## src/rtl/run_alarm_fsm.sv

```systemverilog
// Run-length alarm: watches the run detector's Y flag, latches an alarm once a
// run reaches THRESH enabled cycles, holds it until ack, and counts alarm events.
module run_alarm_fsm #(
    parameter int THRESH = 4,
    parameter int CW     = 8
) (
    input  logic          clk,
    input  logic          rst_n,
    input  logic          y_in,
    input  logic          en,
    input  logic          ack,
    output logic          alarm,
    output logic [CW-1:0] run_len,
    output logic [CW-1:0] event_cnt,
    output logic          cnt_sat
);

    localparam logic [1:0] IDLE  = 2'd0;
    localparam logic [1:0] COUNT = 2'd1;
    localparam logic [1:0] ALARM = 2'd2;
    localparam logic [1:0] HOLD  = 2'd3;

    localparam logic [CW-1:0] MAXV = '1;
    localparam logic [CW-1:0] THR  = CW'(THRESH);

    logic [1:0]    r_state;
    logic [CW-1:0] r_run_len;
    logic [CW-1:0] r_event_cnt;
    logic          r_alarm;
    logic          r_cnt_sat;

    logic [1:0]    w_state_nxt;
    logic [CW-1:0] w_run_nxt;
    logic [CW-1:0] w_evt_nxt;
    logic [CW-1:0] w_run_inc;
    logic [CW-1:0] w_run_track;

    // Saturating increment and the ALARM/HOLD run tracking rule
    assign w_run_inc   = (r_run_len == MAXV) ? MAXV : r_run_len + CW'(1);
    assign w_run_track = en ? (y_in ? w_run_inc : '0) : r_run_len;

    always_comb begin
        w_state_nxt = r_state;
        w_run_nxt   = r_run_len;
        w_evt_nxt   = r_event_cnt;
        case (r_state)
            IDLE: begin
                if (en && y_in) begin
                    w_state_nxt = COUNT;
                    w_run_nxt   = CW'(1);
                end else begin
                    w_run_nxt   = '0;
                end
            end
            COUNT: begin
                if (en) begin
                    if (!y_in) begin
                        w_state_nxt = IDLE;
                        w_run_nxt   = '0;
                    end else if (w_run_inc == THR) begin
                        w_state_nxt = ALARM;
                        w_run_nxt   = THR;
                        if (r_event_cnt != MAXV)
                            w_evt_nxt = r_event_cnt + CW'(1);
                    end else begin
                        w_run_nxt   = w_run_inc;
                    end
                end
            end
            ALARM: begin
                w_run_nxt = w_run_track;
                if (ack) begin
                    if (y_in) begin
                        w_state_nxt = HOLD;
                    end else begin
                        w_state_nxt = IDLE;
                        w_run_nxt   = '0;
                    end
                end
            end
            HOLD: begin
                if (en && !y_in) begin
                    w_state_nxt = IDLE;
                    w_run_nxt   = '0;
                end else begin
                    w_run_nxt   = w_run_track;
                end
            end
            default: begin
                w_state_nxt = IDLE;
                w_run_nxt   = '0;
            end
        endcase
    end

    always_ff @(posedge clk) begin
        if (!rst_n) begin
            r_state     <= IDLE;
            r_run_len   <= '0;
            r_event_cnt <= '0;
            r_alarm     <= 1'b0;
            r_cnt_sat   <= 1'b0;
        end else begin
            r_state     <= w_state_nxt;
            r_run_len   <= w_run_nxt;
            r_event_cnt <= w_evt_nxt;
            r_alarm     <= (w_state_nxt == ALARM);
            r_cnt_sat   <= (w_evt_nxt == MAXV);
        end
    end

    assign alarm     = r_alarm;
    assign run_len   = r_run_len;
    assign event_cnt = r_event_cnt;
    assign cnt_sat   = r_cnt_sat;

endmodule

```

## config.mk

```make
export PLATFORM = asap7
export DESIGN_NAME = run_alarm_fsm
export DESIGN_NICKNAME = d
export VERILOG_FILES = /design/src/rtl/run_alarm_fsm.sv
export SDC_FILE = /design/constraint.sdc
export NUM_CORES = 1
export LEC_CHECK = 0
export BUFFER_PORTS_ARGS = -buffer_cell BUFx4_ASAP7_75t_R
export CAP_MARGIN = 20
export CORE_MARGIN = 2.5
export CORE_UTILIZATION = 55
export CORNER = BC
export CTS_CLUSTER_DIAMETER = 25
export DETAILED_ROUTE_END_ITERATION = 8
export PLACE_DENSITY = 0.89
export SETUP_SLACK_MARGIN = 2.0
export SYNTH_ARGS = -nofsm -noshare
export SYNTH_HDL_FRONTEND = slang
export SYNTH_SLANG_ARGS = --single-unit
```

## constraint.sdc

```tcl
# times in ps, capacitances in fF
create_clock -name clk -period 350 [get_ports clk]
set_clock_uncertainty 10 [all_clocks]
set_input_delay 105 -clock clk [delete_from_list [all_inputs] [get_ports clk]]
set_output_delay 105 -clock clk [all_outputs]
set_load 2 [all_outputs]
```

# Yosys cells after proc, flatten, opt, wreduce, memory -nomap -nowiden
# Cells that the tools add are included.
[word_totals]
inputBits = 5
reg_bits = 20
wordCells = 44
out_inout_bits = 18
[op_classes]
n_addsub = 2
n_eq_ne = 9
n_reduce_logical = 4
mux = 24
[op_table]
columns = ["operator", "count"]
rows = [
  ["2-to-1 mux 8 bit", 14],
  ["one-hot mux 8 bit (4 select lines)", 1],
  ["adder 8 x 1 -> 8 bit, second input constant", 2],
  ["equality test 8 bit, second input constant", 2],
  ["2-to-1 mux 2 bit", 7],
  ["equality test 8 x 3 -> 1 bit, second input constant", 1],
  ["inequality test 8 bit, second input constant", 1],
  ["one-hot mux 2 bit (4 select lines)", 1],
  ["equality test 2 bit, second input constant", 3],
  ["equality test 2 x 1 -> 1 bit, second input constant", 1],
  ["logical AND 1 bit", 2],
  ["logical NOT 2 bit", 1],
  ["inequality test 2 bit, second input constant", 1],
  ["logical NOT 1 bit", 1],
  ["2-to-1 mux 1 bit", 1],
]

# Logic depth before layout (Yosys ltp)
# Gate-level depths: netlist of run 1.
[logic_depth]
word_depth = 8
ltp_mapped = 7
mapped_depth_nobuf = 6

# Worst setup path before layout of run 1
# No wires, ideal clock.
[synth_timing]
path_type = "input port to flip-flop"
start = "input y_in"
end = "register r_cnt_sat (netlist: cnt_sat)"
n_path_buf = 1
path_slack_ps = 49.9
stages = 7
t_arrival_ps = 275.2
required_time_ps = 325.1
setup_ps = 14.9
cell_sequence = "BUFx2 -> NAND2x1 -> OR5x1 -> OR5x1 -> OR3x2 -> XNOR2x1 -> AND5x1"
[synth_between]
elab_chain_len = 4
[synth_rtl]
columns = ["item", "line", "rtl"]
rows = [
  ["start, declared", "9", "input logic y_in,"],
  ["2-to-1 mux 8 bit", "57", "if (!y_in) begin"],
  ["2-to-1 mux 8 bit", "56", "if (en) begin"],
  ["2-to-1 mux 8 bit", "46", "case (r_state)"],
  ["equality test 8 bit", "108", "r_cnt_sat <= (w_evt_nxt == MAXV);"],
  ["end signal, assigned", "108", ""],
  ["end, declared", "30", "logic r_cnt_sat;"],
]
# No other way between the ends.
# A chain may end at the register's enable or synchronous reset.

# Worst setup path in the final report of run 1
# Same ends and word-level chain as after synthesis.

==> out/metrics.cfg, run 1 <==
[clock_tree]
cts_made_buffers=3
clk_pin_slew_ps=25
htree_levels=1
cts_root_buffer=BUFx2
ctsHoldBuffers=0
clock-sinks=20
clk_latency_ps=36
cts_tree=done
postCtsSetupBuffers=0
clk_path_buf_depth=2
cts_resized=0

[synthesis]
ys_seq_elements=20
yosys.area.top_type_share_pct=29.3
seq_area_frac_synth_pct=29.3
ys_types=31
syn_nets=176
syn_area_um2=19.9
synth_warnings=1
synth_area_leaders=DFFHQNx1 29%, INVx1 6.8%, OA21x2 6.2%
synth_top_area_cell=DFFHQNx1
avgSynthCellArea_um2=0.116
synthCells=171

[worst_setup_path]
reg2reg_to=cnt_sat$_SDFF_PN0_
end_kind=register
critical_path_class=primary input to register
crit_fanout=9
startpoint_type=primary input
crit_start=y_in
reg2reg_from=run_len[2]$_SDFFE_PN0P_
crit_end=cnt_sat$_SDFF_PN0_
arrival_ps=285
reg2regPathDepth=6
worstPathRequired_ps=366
rrSetupSlack_ps=91

[drt]
vias=1563
drtAntennaViolNets=0
drt_first_pass_iters=4
drc=0
wl_per_cell_um=1.79
routed_via_density=6.83
finalWirelength_um=409
drt_iter0_drc=40

[timing]
fin_tns_setup_ps=0
hold_violations=0
fmax_ghz=3.73
drv_slew=0
rsz0062_at_grt=false
setup_viol=0
maxSlewHeadroom_pct=80.7
min_period_ps=268
finalCritPeriodShare_pct=76.7
tightest_slew_ps=61.7

[floorplanning]
pin_count=23
core_area_um2=33.7
die_w_um=11.0
rows=21
die-area_um2=121
start_util_pct=59.1
die_h_um=11.0

[global_routing]
grt_max_degree=19
grt_remaining_overflow=0
groute.usage.overall_pct=4.04
grt_pass1_wl_um=663
grt_pass1_vias=1448

[pwr]
power.total_uw=147
intPower_uw=110
netSwitchingPower_uw=36.7
leakage_nw=14.5
p_clk_share_pct=31.6
sequentialPowerShare_pct=59.5
combPwrFrac_pct=9.0
swShare_pct=25.0
power_density_mw_per_mm2=6450
ir_drop_mv=1.78

[place]
port-buffer-count=22
hpwl_um=324
gp_congestion=0.494

[layout]
area_growth_pct=14.4
num_antenna_cells=0
mostFrequentLayoutCell=INVx1
fin_nets=193
final_cell_mix=31 x INVx1, 22 x BUFx4, 20 x DFFHQNx1
drive_gt1_share_pct=35.3

[job]
drv_cap=0

[run_status]
outcome=finished, final reports clean

[min_path]
hold_path.class=register to register
holdPathStages=1

[critical path, cell delays in order]
cell	delay, ps
BUFx4	20
NAND2x1	9
OR5x1	38
OR5x1	33
OR3x2	34
XNOR2x1	13
AND5x1	30
[final cells by class]
class | count | area [um2]
clock buffer | 4 | 0.335
fill | 193 | 10.9
multi-input combinational | 110 | 11.8
sequential | 20 | 5.83
tap | 42 | 1.22
timing repair buffer | 22 | 2.25
inverter | 31 | 1.36
[state kept, by name, summed over array words and instances, names as in the netlist]
register and cells:
alarm 1, r_state 2, cnt_sat 1, event_cnt 8
run_len 8
[metrics by stage]
step	utilization (%)	area (um2)	cells	hold WS [ps]	setup slack (ps)
after floorplan	-	19.9	171	30.3	49.9
after global routing	67.6	22.8	229	35.4	79.1
final	67.6	22.8	229	33.5	81.6
after CTS	67.6	22.8	229	33.3	83.7
after global placement	66.6	22.4	225	32.2	46.0
after detailed placement	66.6	22.4	225	32.6	43.1
[synth_stat cells]
library cell	n
INVx1	31
AOI21x1	2
OA211x2	9
OR3x2	1
BUFx3	2
AOI221x1	1
AO21x1	8
AO31x2	1
OR4x2	1
BUFx6f	2
BUFx2	5
NOR3x1	3
OA21x2	12
OAI22x1	1
NOR2x1	6
DFFHQNx1	20
AND3x1	6
NAND2x1	9
OR4x1	7
OR5x1	4
AO32x1	3
OR3x1	7
XNOR2x1	2
AND5x1	5
OA31x2	1
OA22x2	1
BUFx4f	1
OAI21x1	6
OR2x2	4
XNOR2x2	1
AND2x2	9
[logic make-up after synthesis]
| kind of cell | after synthesis | share of synthesized area [%] |
|---|---|---|
| AOI/OAI and AO/OA | 45 | 26.2 |
| xor gates and xnor gates | 3 | 2.56 |
| buffers and inverters | 41 | 11.6 |
| DFF | 20 | 29.3 |
| and+or+nand+nor | 62 | 30.4 |
[worst min-delay path by stage]
stage,startpoint,to,slack [ps]
2_1_floorplan,event_cnt[7]$_SDFF_PN0_,event_cnt[7]$_SDFF_PN0_,30
3_3_place_gp,event_cnt[7]$_SDFF_PN0_,event_cnt[7]$_SDFF_PN0_,32
3_5_place_dp,event_cnt[7]$_SDFF_PN0_,event_cnt[7]$_SDFF_PN0_,33
4_1_cts,event_cnt[7]$_SDFF_PN0_,event_cnt[7]$_SDFF_PN0_,33
5_1_grt,event_cnt[7]$_SDFF_PN0_,event_cnt[7]$_SDFF_PN0_,35
6_report,event_cnt[7]$_SDFF_PN0_,event_cnt[7]$_SDFF_PN0_,33
[layer usage]
metal	routed length (um)	global-route usage [%]	part of all wire, %	up-vias
M7	0	0	0	-
M6	0	0	0	0
M5	18	1.64	4.4	0
M4	44	1.64	11	18
M3	202	8.13	49	105
M2	145	8.17	35	815
M1	-	-	-	625
[power by group through the flow]
stage          sequential [mW]  combinational, mW  clock, mW
2_1_floorplan           0.0903             0.0115          0
3_3_place_gp            0.0908             0.0130          0
3_5_place_dp            0.0908             0.0131          0
4_1_cts                 0.0873             0.0132     0.0469
5_1_grt                 0.0874             0.0138     0.0493
6_report                0.0873             0.0132     0.0463
No activity file was read; power rests on OpenSTA's default activity.
==> inputs of run 2 (changes only) <==
- ABC_AREA: default -> 1
- CORE_UTILIZATION: 55 -> 52
- PLACE_DENSITY: 0.89 -> 0.87
- clock period: 350 -> 220 ps (I/O delays scaled with it)
==> out/metrics.cfg, run 2 <==
[timing]
drv_slew=0
maxSlewHeadroom_pct=82.2
fmax_ghz=4.47
rsz0062_at_grt=true
hold_violations=0
fin_hold_ws_ps=40.1
post-route-worst-setup-slack_ps=-3.82
finalCritPeriodShare_pct=102
setup_viol=4
tightest_slew_ps=57.1
min_period_ps=224

[synthesis]
seq_area_frac_synth_pct=26.4
synth_warnings=1
async_flop_share_pct=0
synth_top_area_cell=DFFHQNx1
avgSynthCellArea_um2=0.116
yosysMostFrequentCell=INVx1
synth_area_leaders=DFFHQNx1 26%, INVx1 6.9%, NOR2x1 5.9%
synthCells=191
ys_seq_elements=20
netlist_top_cells_count=35 x INVx1, 20 x DFFHQNx1, 15 x NOR2x1
syn_area_um2=22.1
synth_flop_cell=DFFHQNx1
ys_types=27
syn_nets=196
yosys.area.top_type_share_pct=26.4

[clock_tree]
clock-sinks=20
cts_made_buffers=3
cts_root_buffer=BUFx2
ctsHoldBuffers=0
cts_tree=done
clk_pin_slew_ps=29
clk_latency_ps=36
clk_path_buf_depth=2
htree_levels=1

[global_routing]
grt_remaining_overflow=0
grt_pass1_vias=1714
grt_max_degree=14
grt_pass1_wl_um=763
groute.usage.overall_pct=4.32

[drt]
drt_first_pass_iters=2
wl_m4_um=58
wl_m2_um=161
routed_via_density=6.05
dr_wl_m3_um=256
drt_iter0_drc=40
drc=0
wl_per_cell_um=1.64
drtAntennaViolNets=0
finalWirelength_um=487
vias=1797

[worst_setup_path]
critical_path_class=register to register
crit_fanout=5
arrival_ps=242
startpoint_type=register
cpMaxStageDelayCell=DFFHQNx1
end_kind=register
worstPathCellList=NOR2x2, NAND2x2, NOR3x1, AOI21x1, BUFx6f, NAND3x2, BUFx3, OAI22x1, AND4x1
critPathMaxStageDelay_ps=48
worstPathRequired_ps=238

[layout]
drive_gt1_share_pct=43.0
num_antenna_cells=0
final_cell_mix=37 x BUFx3, 34 x INVx1, 22 x BUFx4
mostFrequentLayoutCell=BUFx3
fin_nets=257
area_growth_pct=33.4
fillers=193
postLayoutCoreUtil_pct=73.4

[place]
gp_congestion=0.469
port-buffer-count=22
hpwl_um=408

[floorplanning]
start_util_pct=55.0
pin_count=23
die-area_um2=133
die_h_um=11.5
die_w_um=11.5
core_area_um2=40.2
rows=23

[pwr]
power.total_uw=253
leakage_nw=21.4
power_density_mw_per_mm2=8560
ir_drop_mv=2.94

[run_status]
outcome=finished, violations left
failed_checks=negative setup slack

[job]
drv_cap=0

[min_path]
hold_path.class=register to register

-- run 2: layout make-up --
type,instances,area [um2],area share (%)
Multi-Input combinational cell,129,14.7,49.7
Sequential cell,20,5.88,19.9
Tap cell,46,1.34,4.54
Clock buffer,3,0.219,0.741
Inverter,38,1.72,5.83
Clock inverter,1,0.0729,0.247
Timing Repair Buffer,60,5.63,19.1
-- run 2: report_power, final --
group | total (mW) | switching [mW] | internal [mW]
logic | 0.0438 | 0.0228 | 0.0209
clock network | 0.0691 | 0.0479 | 0.0212
registers | 0.140 | 0.00170 | 0.138
-- run 2: stage by stage --
stage                     worst slack (ps)  setup TNS, ps  std cells  instance area (um2)
after CTS                            -3.45          -10.4        292                 28.8
after floorplan                      -3.18          -6.76        191                 22.3
after global placement               -5.15          -16.3        287                 28.4
after global routing                 -12.2          -72.9        297                 29.5
after detailed placement             -8.03          -32.8        287                 28.4
final                                -3.82          -8.33        297                 29.5
-- run 2: worst paths after layout --
path	from	end	slack (ps)	cells past startpoint
worst max-delay path	run_len[0]$_SDFFE_PN0P_	alarm$_SDFF_PN0_	-4	9
worst min-delay path	event_cnt[7]$_SDFF_PN0_	event_cnt[6]$_SDFF_PN0_	40	2
worst max register to register	run_len[0]$_SDFFE_PN0P_	alarm$_SDFF_PN0_	-4	9
worst min register to register	event_cnt[7]$_SDFF_PN0_	event_cnt[6]$_SDFF_PN0_	40	2
-- run 2: cells by family after synthesis --
| family | share of synthesized area [%] |
|---|---|
| compound gates | 22.3 |
| xor+xnor | 2.90 |
| buf+inv | 9.09 |
| flops | 26.4 |
| simple gates | 39.4 |
-- run 2: what timing repair did --
item / 4_1_cts / 5_1_grt
endpoints found under the setup margin: 9 / 12
setup buffers: 1 / 5
hold endpoints to repair: 0 / 0
gates resized for setup: 2 / 4
pin swaps: 2 / 6
-- run 2: critical path, delay by kind of cell, from the launching register on --
kind	cells	cell delay (ps)
simple gates	5	89
buf+inv	2	35
compound gates	2	32
flops	1	48
-- run 2: routing by layer --
| layer | vias to the layer above | share of wire (%) | track usage [%] |
|---|---|---|---|
| M7 | - | 0 | 0 |
| M5 | 0 | 2.5 | 1.00 |
| M6 | 0 | 0 | 0 |
| M2 | 924 | 33 | 8.39 |
| M4 | 18 | 12 | 1.66 |
| M3 | 114 | 53 | 9.63 |
| M1 | 741 | - | - |
==> inputs of run 3 (changes only) <==
- ABC_AREA: 1 -> default
- CORE_UTILIZATION: 52 -> 51
==> out/metrics.cfg, run 3 (synthesis results as in run 1) <==
[worst_setup_path]
critical_path_buf_inv_count=2
critPathMaxStageDelay_ps=58
worstPathCellList=BUFx3, NOR3x1, AO32x1, NAND2x1, OR4x2, BUFx3, OAI21x1, AND3x1
reg2reg_from=run_len[4]$_SDFFE_PN0P_
cpMaxStageDelayCell=DFFHQNx2
reg2regPathDepth=8
reg2reg_to=event_cnt[2]$_SDFF_PN0_
crit_fanout=8
rrSetupSlack_ps=-11
end_kind=register
startpoint_type=register
crit_end=event_cnt[2]$_SDFF_PN0_
arrival_ps=248
worstPathRequired_ps=236
cp_top_family=simple AND/OR/NAND/NOR gates
crit_start=run_len[4]$_SDFFE_PN0P_
crit_top_cell=BUFx3
critical_path_class=register to register
cp_num_cells=8

[clock_tree]
htree_levels=1
clk_path_buf_depth=2
cts_made_buffers=3
cts_root_buffer=BUFx2
clock-sinks=20
clk_latency_ps=34
clk_pin_slew_ps=24
cts_tree=done
ctsHoldBuffers=0

[drt]
drt_first_pass_iters=4
wl_m4_um=47
wl_per_cell_um=1.98
drtAntennaViolNets=0
dr_wl_m3_um=297
vias=1867
top_layer=M5
drt_iter0_drc=42
routed_via_density=6.79
finalWirelength_um=545
wl_m2_um=188
drc=0

[layout]
stdcell_area_um2=27.8
final_cell_mix=38 x BUFx3, 25 x INVx1, 19 x DFFHQNx1, 19 x BUFx4, 12 x OA21x2
postLayoutCoreUtil_pct=76.0
fin_nets=238
multi_input_area_um2=12.3
drive_gt1_share_pct=52.8
num_antenna_cells=0
fillers=172
mostFrequentLayoutCell=BUFx3
area_growth_pct=39.7
fin_cells=275
regArea_um2=5.85

[pwr]
swShare_pct=25.6
ir_drop_mv=4.26
power_density_mw_per_mm2=8170
sequentialPowerShare_pct=60.7
netSwitchingPower_uw=58.2
intPower_uw=169
p_clk_share_pct=26.4
power.total_uw=227
combPwrFrac_pct=12.9
leakage_nw=21.8

[timing]
hold_violations=0
drv_slew=0
fin_tns_setup_ps=-52.7
rsz0062_at_grt=true
maxSlewHeadroom_pct=86.8
fmax_ghz=4.32
fin_hold_ws_ps=40.7
setup_viol=8
post-route-worst-setup-slack_ps=-11.4
finalCritPeriodShare_pct=105
tightest_slew_ps=42.1
min_period_ps=231

[floorplanning]
die_h_um=11.2
start_util_pct=54.4
die-area_um2=126
rows=22
pin_count=23
core_area_um2=36.6
die_w_um=11.2

[min_path]
holdPathStages=2
hold_path.class=register to register

[job]
drv_cap=0

[place]
hpwl_um=389
gp_congestion=0.514
port-buffer-count=22
placed_cells=260
place_area_um2=25.5
place_ws_ps=-36.8

[global_routing]
grt_pass1_vias=1713
grt_max_degree=19
grt_remaining_overflow=0
groute.usage.overall_pct=5.00
grt_pass1_wl_um=831

[run_status]
outcome=finished, violations left
failed_checks=negative setup slack

[run 3: changes by cell type in the layout (fill, tap and decap cells not counted), moves of 6 or more]
cell / change
OA21x2: +8
AOI21x1: -7
OR3x1: +6
OA211x2: +9
NOR2x1: -8
BUFx6f: +7
INVx1: -9
NAND2x2: -6
[run 3: worst min-delay path by stage]
| stage | from | endpoint |
|---|---|---|
| floorplan | event_cnt[7]$_SDFF_PN0_ | event_cnt[7]$_SDFF_PN0_ |
| global placement | event_cnt[7]$_SDFF_PN0_ | event_cnt[7]$_SDFF_PN0_ |
| detailed placement | event_cnt[7]$_SDFF_PN0_ | event_cnt[7]$_SDFF_PN0_ |
| CTS | event_cnt[7]$_SDFF_PN0_ | event_cnt[7]$_SDFF_PN0_ |
| global route | event_cnt[7]$_SDFF_PN0_ | event_cnt[7]$_SDFF_PN0_ |
| finish | event_cnt[7]$_SDFF_PN0_ | event_cnt[7]$_SDFF_PN0_ |
[run 3: layout make-up]
cell class,instances,area share (%)
Timing Repair Buffer,67,24.0
Clock buffer,3,0.787
Sequential cell,20,21.0
Tap cell,44,4.61
Multi-Input combinational cell,110,44.2
Inverter,31,5.45
[run 3: worst reg2reg max path: cells and delay by family (launching register included)]
kind | cells | stage delay (ps)
DFF | 1 | 58
and+or+nand+nor | 4 | 83
buffers and inverters | 2 | 40
AOI/OAI and AO/OA | 2 | 33
[run 3: what timing repair did]
action,in CTS,in global routing
endpoints found under the hold margin,0,0
gates resized for setup,8,17
pin swaps,12,16
setup buffers,8,4
endpoints found under the setup margin,13,16
[run 3: per-layer routing]
| metal | GRT usage, % | up-vias |
|---|---|---|
| M1 | - | 714 |
| M2 | 10.3 | 1009 |
| M3 | 11.2 | 129 |
| M4 | 1.86 | 15 |
| M5 | 0.459 | 0 |
| M6 | 0 | 0 |
| M7 | 0 | - |
[run 3: power groups by stage]
stage / registers (mW) / logic [mW] / clock network, mW
after floorplan: 0.144 / 0.0198 / 0
after global placement: 0.144 / 0.0256 / 0
after detailed placement: 0.144 / 0.0263 / 0
after CTS: 0.138 / 0.0272 / 0.0599
after global routing: 0.138 / 0.0303 / 0.0634
final: 0.138 / 0.0293 / 0.0600
